--- src/rtl/alu_4bit.sv ---
// alu_4bit: registered ALU with eight operations.
// The result, the carry/borrow/shifted-out bit and the zero flag are computed
// combinationally and loaded into registers on an enabled clock edge. An
// asynchronous active-low reset clears the result, the carry and the zero
// flag's operand without waiting for a clock.
module alu_4bit #(
  parameter int WIDTH = 4
) (
  input  logic             clk,
  input  logic             rst_n,
  input  logic             en,
  input  logic [WIDTH-1:0] A,
  input  logic [WIDTH-1:0] B,
  input  logic [2:0]       ALU_Sel,
  output logic [WIDTH-1:0] ALU_Out,
  output logic             CarryOut,
  output logic             Zero
);

  typedef struct packed {
    logic [WIDTH-1:0] res;
    logic             cy;
  } alu_rsp_t;

  localparam logic [2:0] OP_ADD = 3'b000;
  localparam logic [2:0] OP_SUB = 3'b001;
  localparam logic [2:0] OP_AND = 3'b010;
  localparam logic [2:0] OP_OR  = 3'b011;
  localparam logic [2:0] OP_XOR = 3'b100;
  localparam logic [2:0] OP_SHL = 3'b101;
  localparam logic [2:0] OP_SHR = 3'b110;
  localparam logic [2:0] OP_NOT = 3'b111;

  // Both adders are one bit wider than the operands. For subtraction the top
  // bit of the widened difference is set exactly when A < B, i.e. the borrow.
  logic [WIDTH:0] sum;
  logic [WIDTH:0] diff;
  alu_rsp_t       nxt;

  assign sum  = {1'b0, A} + {1'b0, B};
  assign diff = {1'b0, A} - {1'b0, B};

  // Select the next result and its carry from the operation code.
  always_comb begin
    nxt = '0;
    unique case (ALU_Sel)
      OP_ADD: nxt = '{res: sum[WIDTH-1:0],  cy: sum[WIDTH]};
      OP_SUB: nxt = '{res: diff[WIDTH-1:0], cy: diff[WIDTH]};
      OP_AND: nxt = '{res: A & B, cy: 1'b0};
      OP_OR:  nxt = '{res: A | B, cy: 1'b0};
      OP_XOR: nxt = '{res: A ^ B, cy: 1'b0};
      OP_SHL: nxt = '{res: {A[WIDTH-2:0], 1'b0}, cy: A[WIDTH-1]};
      OP_SHR: nxt = '{res: {1'b0, A[WIDTH-1:1]}, cy: A[0]};
      OP_NOT: nxt = '{res: ~A, cy: 1'b0};
      default: nxt = '0;
    endcase
  end

  // Result registers: clear asynchronously, load only on enabled edges.
  always_ff @(posedge clk or negedge rst_n) begin
    if (!rst_n) begin
      ALU_Out  <= '0;
      CarryOut <= 1'b0;
      Zero     <= 1'b1;
    end else if (en) begin
      ALU_Out  <= nxt.res;
      CarryOut <= nxt.cy;
      Zero     <= (nxt.res == '0);
    end
  end

endmodule

--- config.mk ---
export PLATFORM = ihp-sg13g2
export DESIGN_NAME = alu_4bit
export DESIGN_NICKNAME = d
export VERILOG_FILES = /design/src/rtl/alu_4bit.sv
export SDC_FILE = /design/constraint.sdc
export NUM_CORES = 1
export LEC_CHECK = 0
export ABC_AREA = 0
export BUFFER_PORTS_ARGS = -buffer_cell sg13g2_buf_2
export CORE_AREA = 20 20 83 86
export DETAILED_ROUTE_END_ITERATION = 8
export DIE_AREA = 0 0 103 106
export SLEW_MARGIN = 20
export SYNTH_ARGS = -nofsm -noshare
export SYNTH_HDL_FRONTEND = slang
export SYNTH_SLANG_ARGS = --single-unit
export TNS_END_PERCENT = 10
--- constraint.sdc ---
create_clock -name clk -period 2 [get_ports clk]
set_clock_uncertainty 0.1 [all_clocks]
set_input_delay 0.1 -clock clk [delete_from_list [all_inputs] [get_ports clk]]
set_output_delay 0.1 -clock clk [all_outputs]
set_load 0.01 [all_outputs]
; Word level (Yosys, flattened, before mapping)
; Index checks and enable logic that the tools add are counted.
; W data, S select, Z words.
[word_totals]
mem_bits_rw = 0
latchBits = 0
input_bits = 14
register_bits = 6
rom_bits = 0
elab_cells = 19
mem_count = 0
[classes]
eq_ne = 7
n_reduce_logical = 2
bitwise = 4
add_sub_neg = 2
n_div = 0
multipliers = 0
magnitude_cmp = 0
mux = 1
shifts = 0
[op_table]
columns = op, count
row1 = $pmux W5 S8, 1
row2 = $eq A3 B3 Y1 const B, 4
row3 = $eq A3 B2 Y1 const B, 2
row4 = $add A4 B4 Y5, 1
row5 = $sub A4 B4 Y5, 1
row6 = $and A4 B4 Y4, 1
row7 = $logic_not A4 Y1, 1
row8 = $not A4 Y4, 1
row9 = $or A4 B4 Y4, 1
row10 = $xor A4 B4 Y4, 1
row11 = $eq A3 B1 Y1 const B, 1
row12 = $logic_not A3 Y1, 1

; Longest topological paths before layout
[logic_depth]
word_depth = 3
mapped_depth = 7
depth_no_buf = 6

; Least setup slack after synthesis
; OpenSTA, ideal clock, no wires.
[synth_path]
kind = input to register
from = input port B[0]
to = register Zero
cell_stages = 6
arrival_ps = 783
path_buffers = 0
setup_ps = 131
path_slack_ps = 987
cell_sequence = nor2b_2 o21ai_1 a21oi_2 xor2_1 a221oi_1 a22oi_1
[synth_between]
elab_chain_len = 3
elab_cells_between_ends = 7
classes_between = add/sub (2) / mux (1) / bitwise (3) / reduce/logical (1)
[synth_rtl]
columns = element, line
row1 = from (decl), 13  ; input logic [WIDTH-1:0] B,
row2 = $sub A4 B4 Y5 (tied with other cells), 41  ; assign diff = {1'b0, A} - {1'b0, B};
row3 = $pmux W5 S8 *, 46  ; unique case (ALU_Sel)
row4 = $logic_not A4 Y1 *, 68  ; Zero <= (nxt.res == '0);
row5 = to (signal assigned), 68
row6 = to (decl), 17  ; output logic Zero
; Every way passes the cells marked *; elsewhere a longest branch is shown, timed or not.
; A chain may end at the register's enable or synchronous reset.

; Final worst setup path
[layout_path]
from = input port A[2]
to = register Zero
[layout_between]
elab_chain_len = 3
elab_cells_between_ends = 8
classes_between = add/sub (2) / mux (1) / bitwise (4) / reduce/logical (1)
[layout_rtl]
columns = element, line
row1 = from (decl), 12  ; input logic [WIDTH-1:0] A,
row2 = $sub A4 B4 Y5 (tied with other cells), 41
row3 = $pmux W5 S8 *, 46
row4 = $logic_not A4 Y1 *, 68
; Marked as above.

==> metrics.md <==
| Metric | Value |
|---|---|
| Pins over their fanout limit | `0` |
| Synth area leaders | `dfrbpq_1, o21ai_1, a21oi_1` |
| Vias in the first global route | `803` |
| Max Cap Viol | `0` |
| DP HPWL | `2.285 mm` |
| TAP cells | `0` |
| # clock sinks | `6` |
| Antenna-violating nets left | `0` |
| H-tree lvl count | `1` |
| CORE AREA | `3774 um2` |
| Worst vdd ir | `0.0004402 V` |
| Pwr per Cell Area | `238.1 nW/um2` |
| Critical path type | `primary input to flip-flop` |
| Tot GR Track Use | `0.03603` |
| Hold Crit Class | `primary input to asynchronous set/reset pin` |
| Die Y-Extent | `106 um` |
| Rel. slew slack | `0.9214` |
| Starting DRT DRC Count | `56` |
| Share of the synthesized area in the top cell type | `0.2266` |
| Metal3 wire len | `1.281 mm` |
| Root buf cell | `buf_2` |
| Crit-path cells | `buf_2, buf_1, xnor2_1, o21ai_1, a22oi_1, o21ai_1, nor4_1, a22oi_1` |
| Metal4 Wirelength | `7 um` |
| Unrepaired setup endpoints after global routing | `no` |
| Tightest Pin Transition | `0.1970 ns` |
| Routed wire length | `2.715 mm` |
| Final hold violation count | `0` |
| Share of layout cells above drive strength 1 | `0.1818` |
| Hold_ws | `0.08207 ns` |
| Post-CTS setup buffer count | `0` |
| CP peak stage delay | `0.19 ns` |
| TritonCTS Buffers | `3` |
| Yosys Warn Count | `1` |
| Diodes inserted | `0` |
| Crit path DAT | `1.01 ns` |
| Fin crit period | `1.089 ns` |
| Worst path required time | `1.92 ns` |
| GP Congestion | `0.5095` |
| Leading area contributor after synthesis | `dfrbpq_1` |
| Cts repair resizes | `0` |
| Max-slew violations | `0` |
| Aggregate global routing overflow | `0` |
| Largest net degree at the start of global routing | `9` |
| Worst-path fanout max | `8` |
| Final worst path period share | `0.5443` |
| Leak pwr | `146.2 nW` |
| Routed via count | `788` |
| Drt via density | `5.970` |
| Longest Clk Path Bufs | `2` |
| Syn Std Cell Area | `1297 um2` |
| Run status | `complete, no violations` |
| Clock-pin slew on the worst setup and hold paths | `0.04 ns` |
| Die X | `103 um` |
| Register area share after synthesis | `0.2266` |
| IO Pins | `20` |
| Post-layout net count | `148` |
| Hold Buf Count CTS | `0` |
| TritonCTS clock tree | `done` |
| Syn avg cell area | `11.79 um2` |
| Crit end category | `flip-flop` |
| Metal2 wire length | `1.426 mm` |
| Fmax | `918.6 MHz` |
| DRC | `0` |
| Cell row count | `16` |
| Initial core utilization | `0.3438` |
| Area delta synth->final | `13.99%` |
| Setup TNS Final | `0 ns` |
| DR pass1 iterations | `4` |
| Final setup fails | `0` |
| Port Buffers | `19` |
| Synthesis-stage register bit count | `6` |
| First-pass GRT wire length | `4.528 mm` |
| Final total power | `0.3521 mW` |
| Fin worst setup slack | `0.9114 ns` |
| Worst Setup Start Kind | `primary input` |
| WL per Instance | `20.57 um` |
| Post-synthesis cell count | `110` |
| Slowest-stage cell, CP | `xnor2_1` |
| Die ar. | `10920 um2` |
| Net Count, Synth | `124` |
| Clock latency on the worst-skew pair | `0.14 ns` |
| Yosys cell types | `26` |
| Initial antenna violation count | `0` |
| Dpl ws | `0.7547 ns` |
[synthesized netlist by cell type (all sizes together)]
cell type	instances
dfrbpq	6
nand3b	3
xnor2	4
buf	5
a21o	4
a21oi	11
nor2	12
nor4	1
nand2b	7
a22oi	4
xor2	5
nor2b	6
a221oi	1
nor3	2
or2	1
nand4	1
nand2	9
nand3	4
inv	8
mux2	2
o21ai	12
and2	2
[logic make-up after synthesis]
group	count (synthesis)	share of synthesized area
simple gates	48	0.3203
compound gates	32	0.2489
buf+inv	13	0.07553
xor+xnor	9	0.1007
flops	6	0.2266
mux	2	0.02798
[metrics by stage]
step           std cells  area (um2)    util
2_1_floorplan        110        1297       -
3_3_place_gp         129        1452  0.3846
3_5_place_dp         129        1452  0.3846
4_1_cts              132        1479  0.3918
5_1_grt              132        1479  0.3918
6_report             132        1479  0.3918
[final cells by class]
type,count,area [um2]
Fill cell,262,2295
Multi-Input combinational cell,91,905.4
Sequential cell,6,293.9
Timing Repair Buffer,24,208.7
Inverter,8,43.55
Clock buffer,3,27.22
[placed cells by master, fill, tap and decap left out, types with 5 or more instances in the layout]
cell and count:
nor2_1 12, dfrbpq_1 6, buf_2 22, nand2_1 9
o21ai_1 12, nor2b_1 5, buf_1 5, inv_1 8
a21oi_1 10, xor2_1 5, nand2b_1 7
[worst max-delay path, delay by kind of cell]
family | cells | cell delay (ns)
buf+inv | 2 | 0.19
compound gates | 4 | 0.35
simple gates | 1 | 0.17
xor+xnor | 1 | 0.19
[worst paths after layout]
| kind | endpoint | start | slack [ns] | depth (start not counted) |
|---|---|---|---|---|
| min in group clk | ALU_Out[2] | en | 0.09 | 2 |
| hold reg to reg | ALU_Out[3] | ALU_Out[3] | 0.20 | 2 |
| setup reg to reg | CarryOut | CarryOut | 1.27 | 4 |
| max in group asynchronous | ALU_Out[2] | rst_n | 1.70 | 1 |
| setup / recovery | Zero | A[2] | 0.91 | 8 |
| hold / removal | CarryOut | rst_n | 0.08 | 1 |
[flip-flops by register name (all words and copies together) (netlist names)]
name      flops
Zero          1
CarryOut      1
ALU_Out       4
[layer usage]
| layer | GRT usage | part of all wire | vias up |
|---|---|---|---|
| Metal1 | - | - | 422 |
| Metal2 | 0.09333 | 0.53 | 362 |
| Metal3 | 0.05629 | 0.47 | 4 |
| Metal4 | 0 | 0.0026 | 0 |
| Metal5 | 0 | 0 | - |
[power by group]
group	switching, mW	total [mW]	internal, mW
Clock	0.0244	0.0539	0.0294
Combinational	0.0613	0.113	0.0517
Sequential	0.00478	0.185	0.180
Total	0.0905	0.352	0.261
Note: power is estimated with default switching activity, not from simulation.
